**src/rtl/fios_result_collector.sv**
```systemverilog
// FIOS result collector: splits the 34-bit AU products of one FIOS multiplication
// into 17-bit result words and 17-bit carries. It assembles the S+1 result words and
// hands them downstream over a valid/ready handshake.
module fios_result_collector #(
  parameter int unsigned S   = 8,
  parameter int unsigned LAT = 3
) (
  input  logic                  clock_i,
  input  logic                  reset_i,
  input  logic                  issue_i,
  input  logic [33:0]           P_i,
  output logic [16:0]           carry_o,
  output logic                  carry_valid_o,
  output logic [17*(S+1)-1:0]   result_o,
  output logic                  result_valid_o,
  input  logic                  result_ready_i,
  output logic                  overflow_o,
  output logic                  busy_o
);

  localparam int unsigned CntW = $clog2(S + 1);
  localparam logic [CntW-1:0] SCnt  = CntW'(S);
  localparam logic [CntW-1:0] SLast = CntW'(S - 1);

  typedef enum logic [1:0] {StIdle, StCollect, StDone} state_e;

  state_e              state_q, state_d;
  logic [CntW-1:0]     issue_cnt_q, issue_cnt_d;
  logic [CntW-1:0]     cap_cnt_q, cap_cnt_d;
  logic [LAT-1:0]      vld_q, vld_d;
  logic [16:0]         carry_q;
  logic                carry_valid_q;
  logic [17*(S+1)-1:0] result_q;
  logic                overflow_q;

  logic accept;
  logic capture;
  logic last_cap;

  // Issue acceptance, and capture when the matching delay-line entry exits
  always_comb begin
    accept   = issue_i && (state_q != StDone) && (issue_cnt_q < SCnt);
    capture  = vld_q[LAT-1];
    last_cap = capture && (cap_cnt_q == SLast);
    // Shifting left also covers LAT == 1, where the line is a single flop
    vld_d    = vld_q << 1;
    vld_d[0] = accept;
  end

  // Next-state and count update
  always_comb begin
    state_d     = state_q;
    issue_cnt_d = issue_cnt_q;
    cap_cnt_d   = cap_cnt_q;
    if (accept) issue_cnt_d = issue_cnt_q + 1'b1;
    if (capture) cap_cnt_d = cap_cnt_q + 1'b1;
    unique case (state_q)
      StIdle: begin
        if (accept) state_d = StCollect;
      end
      StCollect: begin
        if (last_cap) state_d = StDone;
      end
      StDone: begin
        // No issue is accepted and no capture happens in DONE, so clearing is safe
        if (result_ready_i) begin
          state_d     = StIdle;
          issue_cnt_d = '0;
          cap_cnt_d   = '0;
        end
      end
      default: state_d = StIdle;
    endcase
  end

  // State, counters and the valid delay line
  always_ff @(posedge clock_i or posedge reset_i) begin
    if (reset_i) begin
      state_q     <= StIdle;
      issue_cnt_q <= '0;
      cap_cnt_q   <= '0;
      vld_q       <= '0;
    end else begin
      state_q     <= state_d;
      issue_cnt_q <= issue_cnt_d;
      cap_cnt_q   <= cap_cnt_d;
      vld_q       <= vld_d;
    end
  end

  // Carry register, with a one-cycle pulse that drives the AU CREG enable
  always_ff @(posedge clock_i or posedge reset_i) begin
    if (reset_i) begin
      carry_q       <= '0;
      carry_valid_q <= 1'b0;
    end else begin
      carry_valid_q <= capture;
      if (capture) carry_q <= P_i[33:17];
    end
  end

  // Result assembly; the final carry becomes the top word
  always_ff @(posedge clock_i or posedge reset_i) begin
    if (reset_i) begin
      result_q <= '0;
    end else if (capture) begin
      for (int k = 0; k < S; k++) begin
        if (cap_cnt_q == CntW'(k)) result_q[17*k +: 17] <= P_i[16:0];
      end
      if (last_cap) result_q[17*S +: 17] <= P_i[33:17];
    end
  end

  // Sticky flag for dropped issues
  always_ff @(posedge clock_i or posedge reset_i) begin
    if (reset_i) begin
      overflow_q <= 1'b0;
    end else if (issue_i && !accept) begin
      overflow_q <= 1'b1;
    end
  end

  // Outputs come straight from registers
  always_comb begin
    carry_o        = carry_q;
    carry_valid_o  = carry_valid_q;
    result_o       = result_q;
    result_valid_o = (state_q == StDone);
    overflow_o     = overflow_q;
    busy_o         = (state_q != StIdle);
  end

endmodule

```
**config.mk**
```make
export PLATFORM = asap7
export DESIGN_NAME = fios_result_collector
export DESIGN_NICKNAME = d
export VERILOG_FILES = /design/src/rtl/fios_result_collector.sv
export SDC_FILE = /design/constraint.sdc
export NUM_CORES = 1
export LEC_CHECK = 0
export ABC_AREA = 1
export BUFFER_PORTS_ARGS = -buffer_cell BUFx3_ASAP7_75t_R
export CAP_MARGIN = 20
export CORE_ASPECT_RATIO = 1.1
export CORE_UTILIZATION = 30
export CORNER = TC
export DETAILED_ROUTE_END_ITERATION = 10
export SYNTH_ARGS = -nofsm -noshare
export SYNTH_HDL_FRONTEND = slang
export SYNTH_SLANG_ARGS = --single-unit
```
**constraint.sdc**
```tcl
# times in ps, capacitances in fF
create_clock -name clock_i -period 740 [get_ports clock_i]
set_input_delay 74 -clock clock_i [delete_from_list [all_inputs] [get_ports clock_i]]
set_output_delay 74 -clock clock_i [all_outputs]
set_load 2 [all_outputs]
```
; ---- After elaboration in Yosys (flattened, before gate mapping)
; Index checks and enable logic that the tools add are counted.
[classes]
n_reduce_logical = 18
n_eq_ne = 13
n_addsub = 2
muxes = 10
order_cmp = 1
[op_table]
columns = op, n
row1 = two-way mux 4 bit, 6
row2 = AND reduction 2 bit, 9
row3 = equality test 4 x 3 -> 1 bit (second input constant), 4
row4 = adder 4 x 1 -> 4 bit (second input constant), 2
row5 = equality test 4 x 2 -> 1 bit (second input constant), 2
row6 = two-way mux 2 bit, 3
row7 = != test 2 bit (second input constant), 3
row8 = case mux 2 bit (3 select lines), 1
row9 = equality test 4 x 1 -> 1 bit (second input constant), 1
row10 = logical AND 1 bit, 4
row11 = logical NOT 4 bit, 1
row12 = < comparator 4 bit (second input constant), 1
row13 = AND reduction 3 bit, 1
row14 = equality test 2 x 1 -> 1 bit (second input constant), 1
row15 = equality test 2 bit (second input constant), 1
row16 = logical NOT 2 bit, 1
row17 = != test 2 x 1 -> 1 bit (second input constant), 1
row18 = nonzero test 2 bit, 1
row19 = logical NOT 1 bit, 1
[totals]
register_bits = 185
out_inout_bits = 174
wordCells = 60

; ---- Longest topological paths before layout
[depth]
word_depth = 6
mapped_depth = 7

; ---- Worst setup path before layout
; No wires, ideal clock.
[synth_path]
path_type = flip-flop to flip-flop
from = reg vld_q[2]
to = reg result_q[135] (netlist: result_o[135])
synth_period_minus_slack_ps = 243.4
arrival_time_ps = 216.5
path_stages_with_launch = 7
slack_ps = 496.6
setup_ps = 26.9
path_cell_list = DFFASRHQNx1 NOR2x1 NAND2x2 NOR2x2 BUFx3 BUFx4f OAI21x1
[synth_between]
elab_chain_cells = 1
[synth_lines]
columns = item, line_no
row1 = from (decl), 30  ; logic [LAT-1:0] vld_q, vld_d;
row2 = from (signal assigned), 87  ; vld_q <= vld_d;
row3 = AND reduction 2 bit (no line), --
row4 = "to (signal, indexed assignment)", 108  ; if (cap_cnt_q == CntW'(k)) result_q[17*k +: 17] <= P_i[16:0];
row5 = "to (signal, indexed assignment)", 110  ; if (last_cap) result_q[17*S +: 17] <= P_i[33:17];
row6 = to (decl), 33  ; logic [17*(S+1)-1:0] result_q;
; No other way between the ends.
; A chain may end at the register's enable or synchronous reset.

; ---- Final worst setup path
[layout_path]
from = reg cap_cnt_q[1]
to = reg result_q[128] (netlist: result_o[128])
[layout_between]
elab_chain_cells = 2
[layout_lines]
columns = item, line_no
row1 = from (decl), 29  ; logic [CntW-1:0] cap_cnt_q, cap_cnt_d;
row2 = from (signal assigned), 86  ; cap_cnt_q <= cap_cnt_d;
row3 = equality test 4 x 3 -> 1 bit, 108
row4 = AND reduction 2 bit (no line), --
; No other way between the ends.

==> results.json <==
{
  "skew_ps": 5.295,
  "dr.pass1.iters": 3,
  "maxCapViolations": 0,
  "drive_above_1_share_pct": 20.09,
  "post-route-period-util_pct": 61.02,
  "grt_max_degree": 182,
  "portBuffers": 211,
  "crit_path_cell_trace": "INVx1 > NAND2x2 > NOR2x2 > BUFx3 > NAND2x1 > OAI21x1",
  "clkSlewWorstSetupHoldPaths_ps": 17,
  "cts_root_buf": "BUFx8",
  "grt_pass1_wl_um": 4905,
  "avgSynthCellArea_um2": 0.1383,
  "multiInputGateArea_um2": 48.26,
  "gp_congestion": 0.5433,
  "clock_sinks": 185,
  "ys_ff_latch": 185,
  "layout_min_cycle_time_ps": 451.5,
  "dp_slack_ps": 289.3,
  "end_kind": "flip-flop",
  "path_buf_inv": 2,
  "gr-usage-m3_pct": 14.50,
  "hold_slack_ps": 5.908,
  "ys_types": 21,
  "grt_pass1_vias": 8434,
  "m4_usage_pct": 3.351,
  "dp_hpwl_um": 2233,
  "chipWidth_um": 22.03,
  "worstSetupPathType": "reg2reg",
  "routedWlPerCell_um": 2.213,
  "die_h_um": 24.04,
  "coreArea_um2": 437.0,
  "vias": 9430,
  "vias_per_cell": 6.303,
  "final_net_count": 1359,
  "maxSlewViolCount": 0,
  "min-delay-path-class": "in2async",
  "n_fill_cell": 2124,
  "m2_usage_pct": 17.00,
  "rsz0062_at_grt": "no",
  "cts_tree": "built",
  "slew_headroom_pct": 9.555,
  "clock_path_buffers": 2,
  "syn_to_final_growth_pct": 27.11,
  "dpl_cell_area_um2": 159.6,
  "yosysWarningCount": 1,
  "busiest_layer": "M2",
  "track_usage_pct": 7.552,
  "synth_area_um2": 132.5,
  "seq_area_um2": 70.13,
  "cp.arrival_ps": 523,
  "die_area_um2": 529.6,
  "ios": 212,
  "crit_family": "simple AND/OR/NAND/NOR gates",
  "ant_nets": 0,
  "critPathMaxFanout": 39,
  "power_density_mw_per_mm2": 9188,
  "totalWireLength_um": 3311,
  "startpoint_type": "flip-flop",
  "leakage_nw": 130.0,
  "tightest_slew_ps": 289.4,
  "cts_inserted_buffers": 17,
  "num_rows": 81,
  "ctsResizeCount": 0,
  "cts_max_level": 4,
  "grt-ovfl-total": 0,
  "yosysSeqAreaShare_pct": 52.94,
  "cts_setup_buffers": 0,
  "finalSetupTns_ps": 0,
  "antennaDiodeCount": 0,
  "hold_viol": 0,
  "synthTopCellsByArea": "DFFASRHQNx1 (53%), INVx1 (6.7%), AOI21x1 (6.3%)",
  "outcome": "complete, no violations",
  "clk_latency_ps": 79,
  "slowest_stage": "DFFASRHQNx1",
  "setup_viol": 0,
  "route.detailed.drc": 0,
  "initial_core_util_pct": 30.31,
  "fin_area_um2": 168.4,
  "max_stage_delay_ps": 117,
  "drt-initial-drc-count": 224,
  "layout_setup_ws_ps": 288.5,
  "fmax_mhz": 2215,
  "crit_required_ps": 812,
  "holdBufCountCts": 1,
  "synth_top_area_share_pct": 52.94,
  "yosysTopAreaCell": "DFFASRHQNx1",
  "syn_inst": 958,
  "ir_drop_v": 0.002282
}
==> layout make-up <==
class	instances	share of cell area (%)
Tap cell	162	2.806
Sequential cell	185	41.65
Tie cell	185	4.806
Clock buffer	26	4.035
Timing Repair Buffer	222	12.22
Clock inverter	6	0.3550
Multi-Input combinational cell	503	28.66
Inverter	207	5.464
==> cells by family after synthesis <==
family | Yosys count | share of synthesized area (%)
compound gates | 182 | 14.53
buf+inv | 269 | 10.59
flops | 185 | 52.94
other cells | 1 | 0.03302
simple gates | 321 | 21.90
==> metal layers <==
metal	part of all wire (%)	wire [um]	vias up
M1	-	-	3498
M2	38	1259	5252
M3	48	1588	541
M4	10	339	139
M5	3.7	124	0
M6	0	0	0
M7	0	0	-
==> power by group <==
| part | total (mW) | internal [mW] | switching, mW | leakage [nW] |
|---|---|---|---|---|
| sequential | 0.573 | 0.492 | 0.0805 | 36.0 |
| clock | 0.322 | 0.196 | 0.126 | 11.2 |
| combinational | 0.653 | 0.286 | 0.367 | 82.7 |
==> cell usage after synthesis, drive strengths merged <==
master / instances
AND2: 3
INV: 207
NAND2: 97
AND3: 72
NOR2: 96
OAI21: 37
DFFASRHQN: 185
OR3: 17
AO31: 1
TIEHI: 1
NAND3: 2
AOI21: 72
AO21: 72
BUF: 62
OR4: 34
==> through the flow <==
stage / std cells / utilization (%) / total power [mW]
after detailed placement: 1460 / 36.52 / 1.230
after CTS: 1493 / 38.23 / 1.552
final: 1496 / 38.53 / 1.547
after global placement: 1460 / 36.52 / 1.224
after global routing: 1496 / 38.53 / 1.605
after floorplan: 1142 / - / 1.012
==> cell usage in the layout, fill, tap and decap left out, types with 4 or more instances in the layout <==
master,instances
AOI21x1,72
AND3x1,72
BUFx10,5
AO21x1,72
BUFx8,4
TIEHIx1,185
NAND2x1,95
INVx4,4
NOR2x1,93
INVx1,202
OR4x1,34
DFFASRHQNx1,185
BUFx16f,16
OAI21x1,37
OR3x1,17
BUFx3,217
==> worst min-delay path, cell delays in order <==
cell   delay (ps)
BUFx2          15
BUFx3          18
INVx4           9
==> sequential cells by signal, indices dropped and copies added (netlist names) <==
name	cells
overflow_o	1
carry_valid_o	1
carry_o	17
state_q	2
cap_cnt_q	4
issue_cnt_q	4
vld_q	3
result_o	153
==> worst paths after layout <==
| path | startpoint | end | slack (ps) | cells after the start |
|---|---|---|---|---|
| worst max-delay path | cap_cnt_q[1] | result_o[128] | 288 | 6 |
| worst min-delay path | reset_i | result_o[15] | 6 | 3 |
| worst max register to register | cap_cnt_q[1] | result_o[128] | 288 | 6 |
| worst min register to register | vld_q[0] | vld_q[1] | 47 | 1 |
| max in group asynchronous | reset_i | result_o[19] | 489 | 6 |
| min in group clock_i | P_i[23] | carry_o[6] | 10 | 2 |
Power figures use the tool's default switching activity.
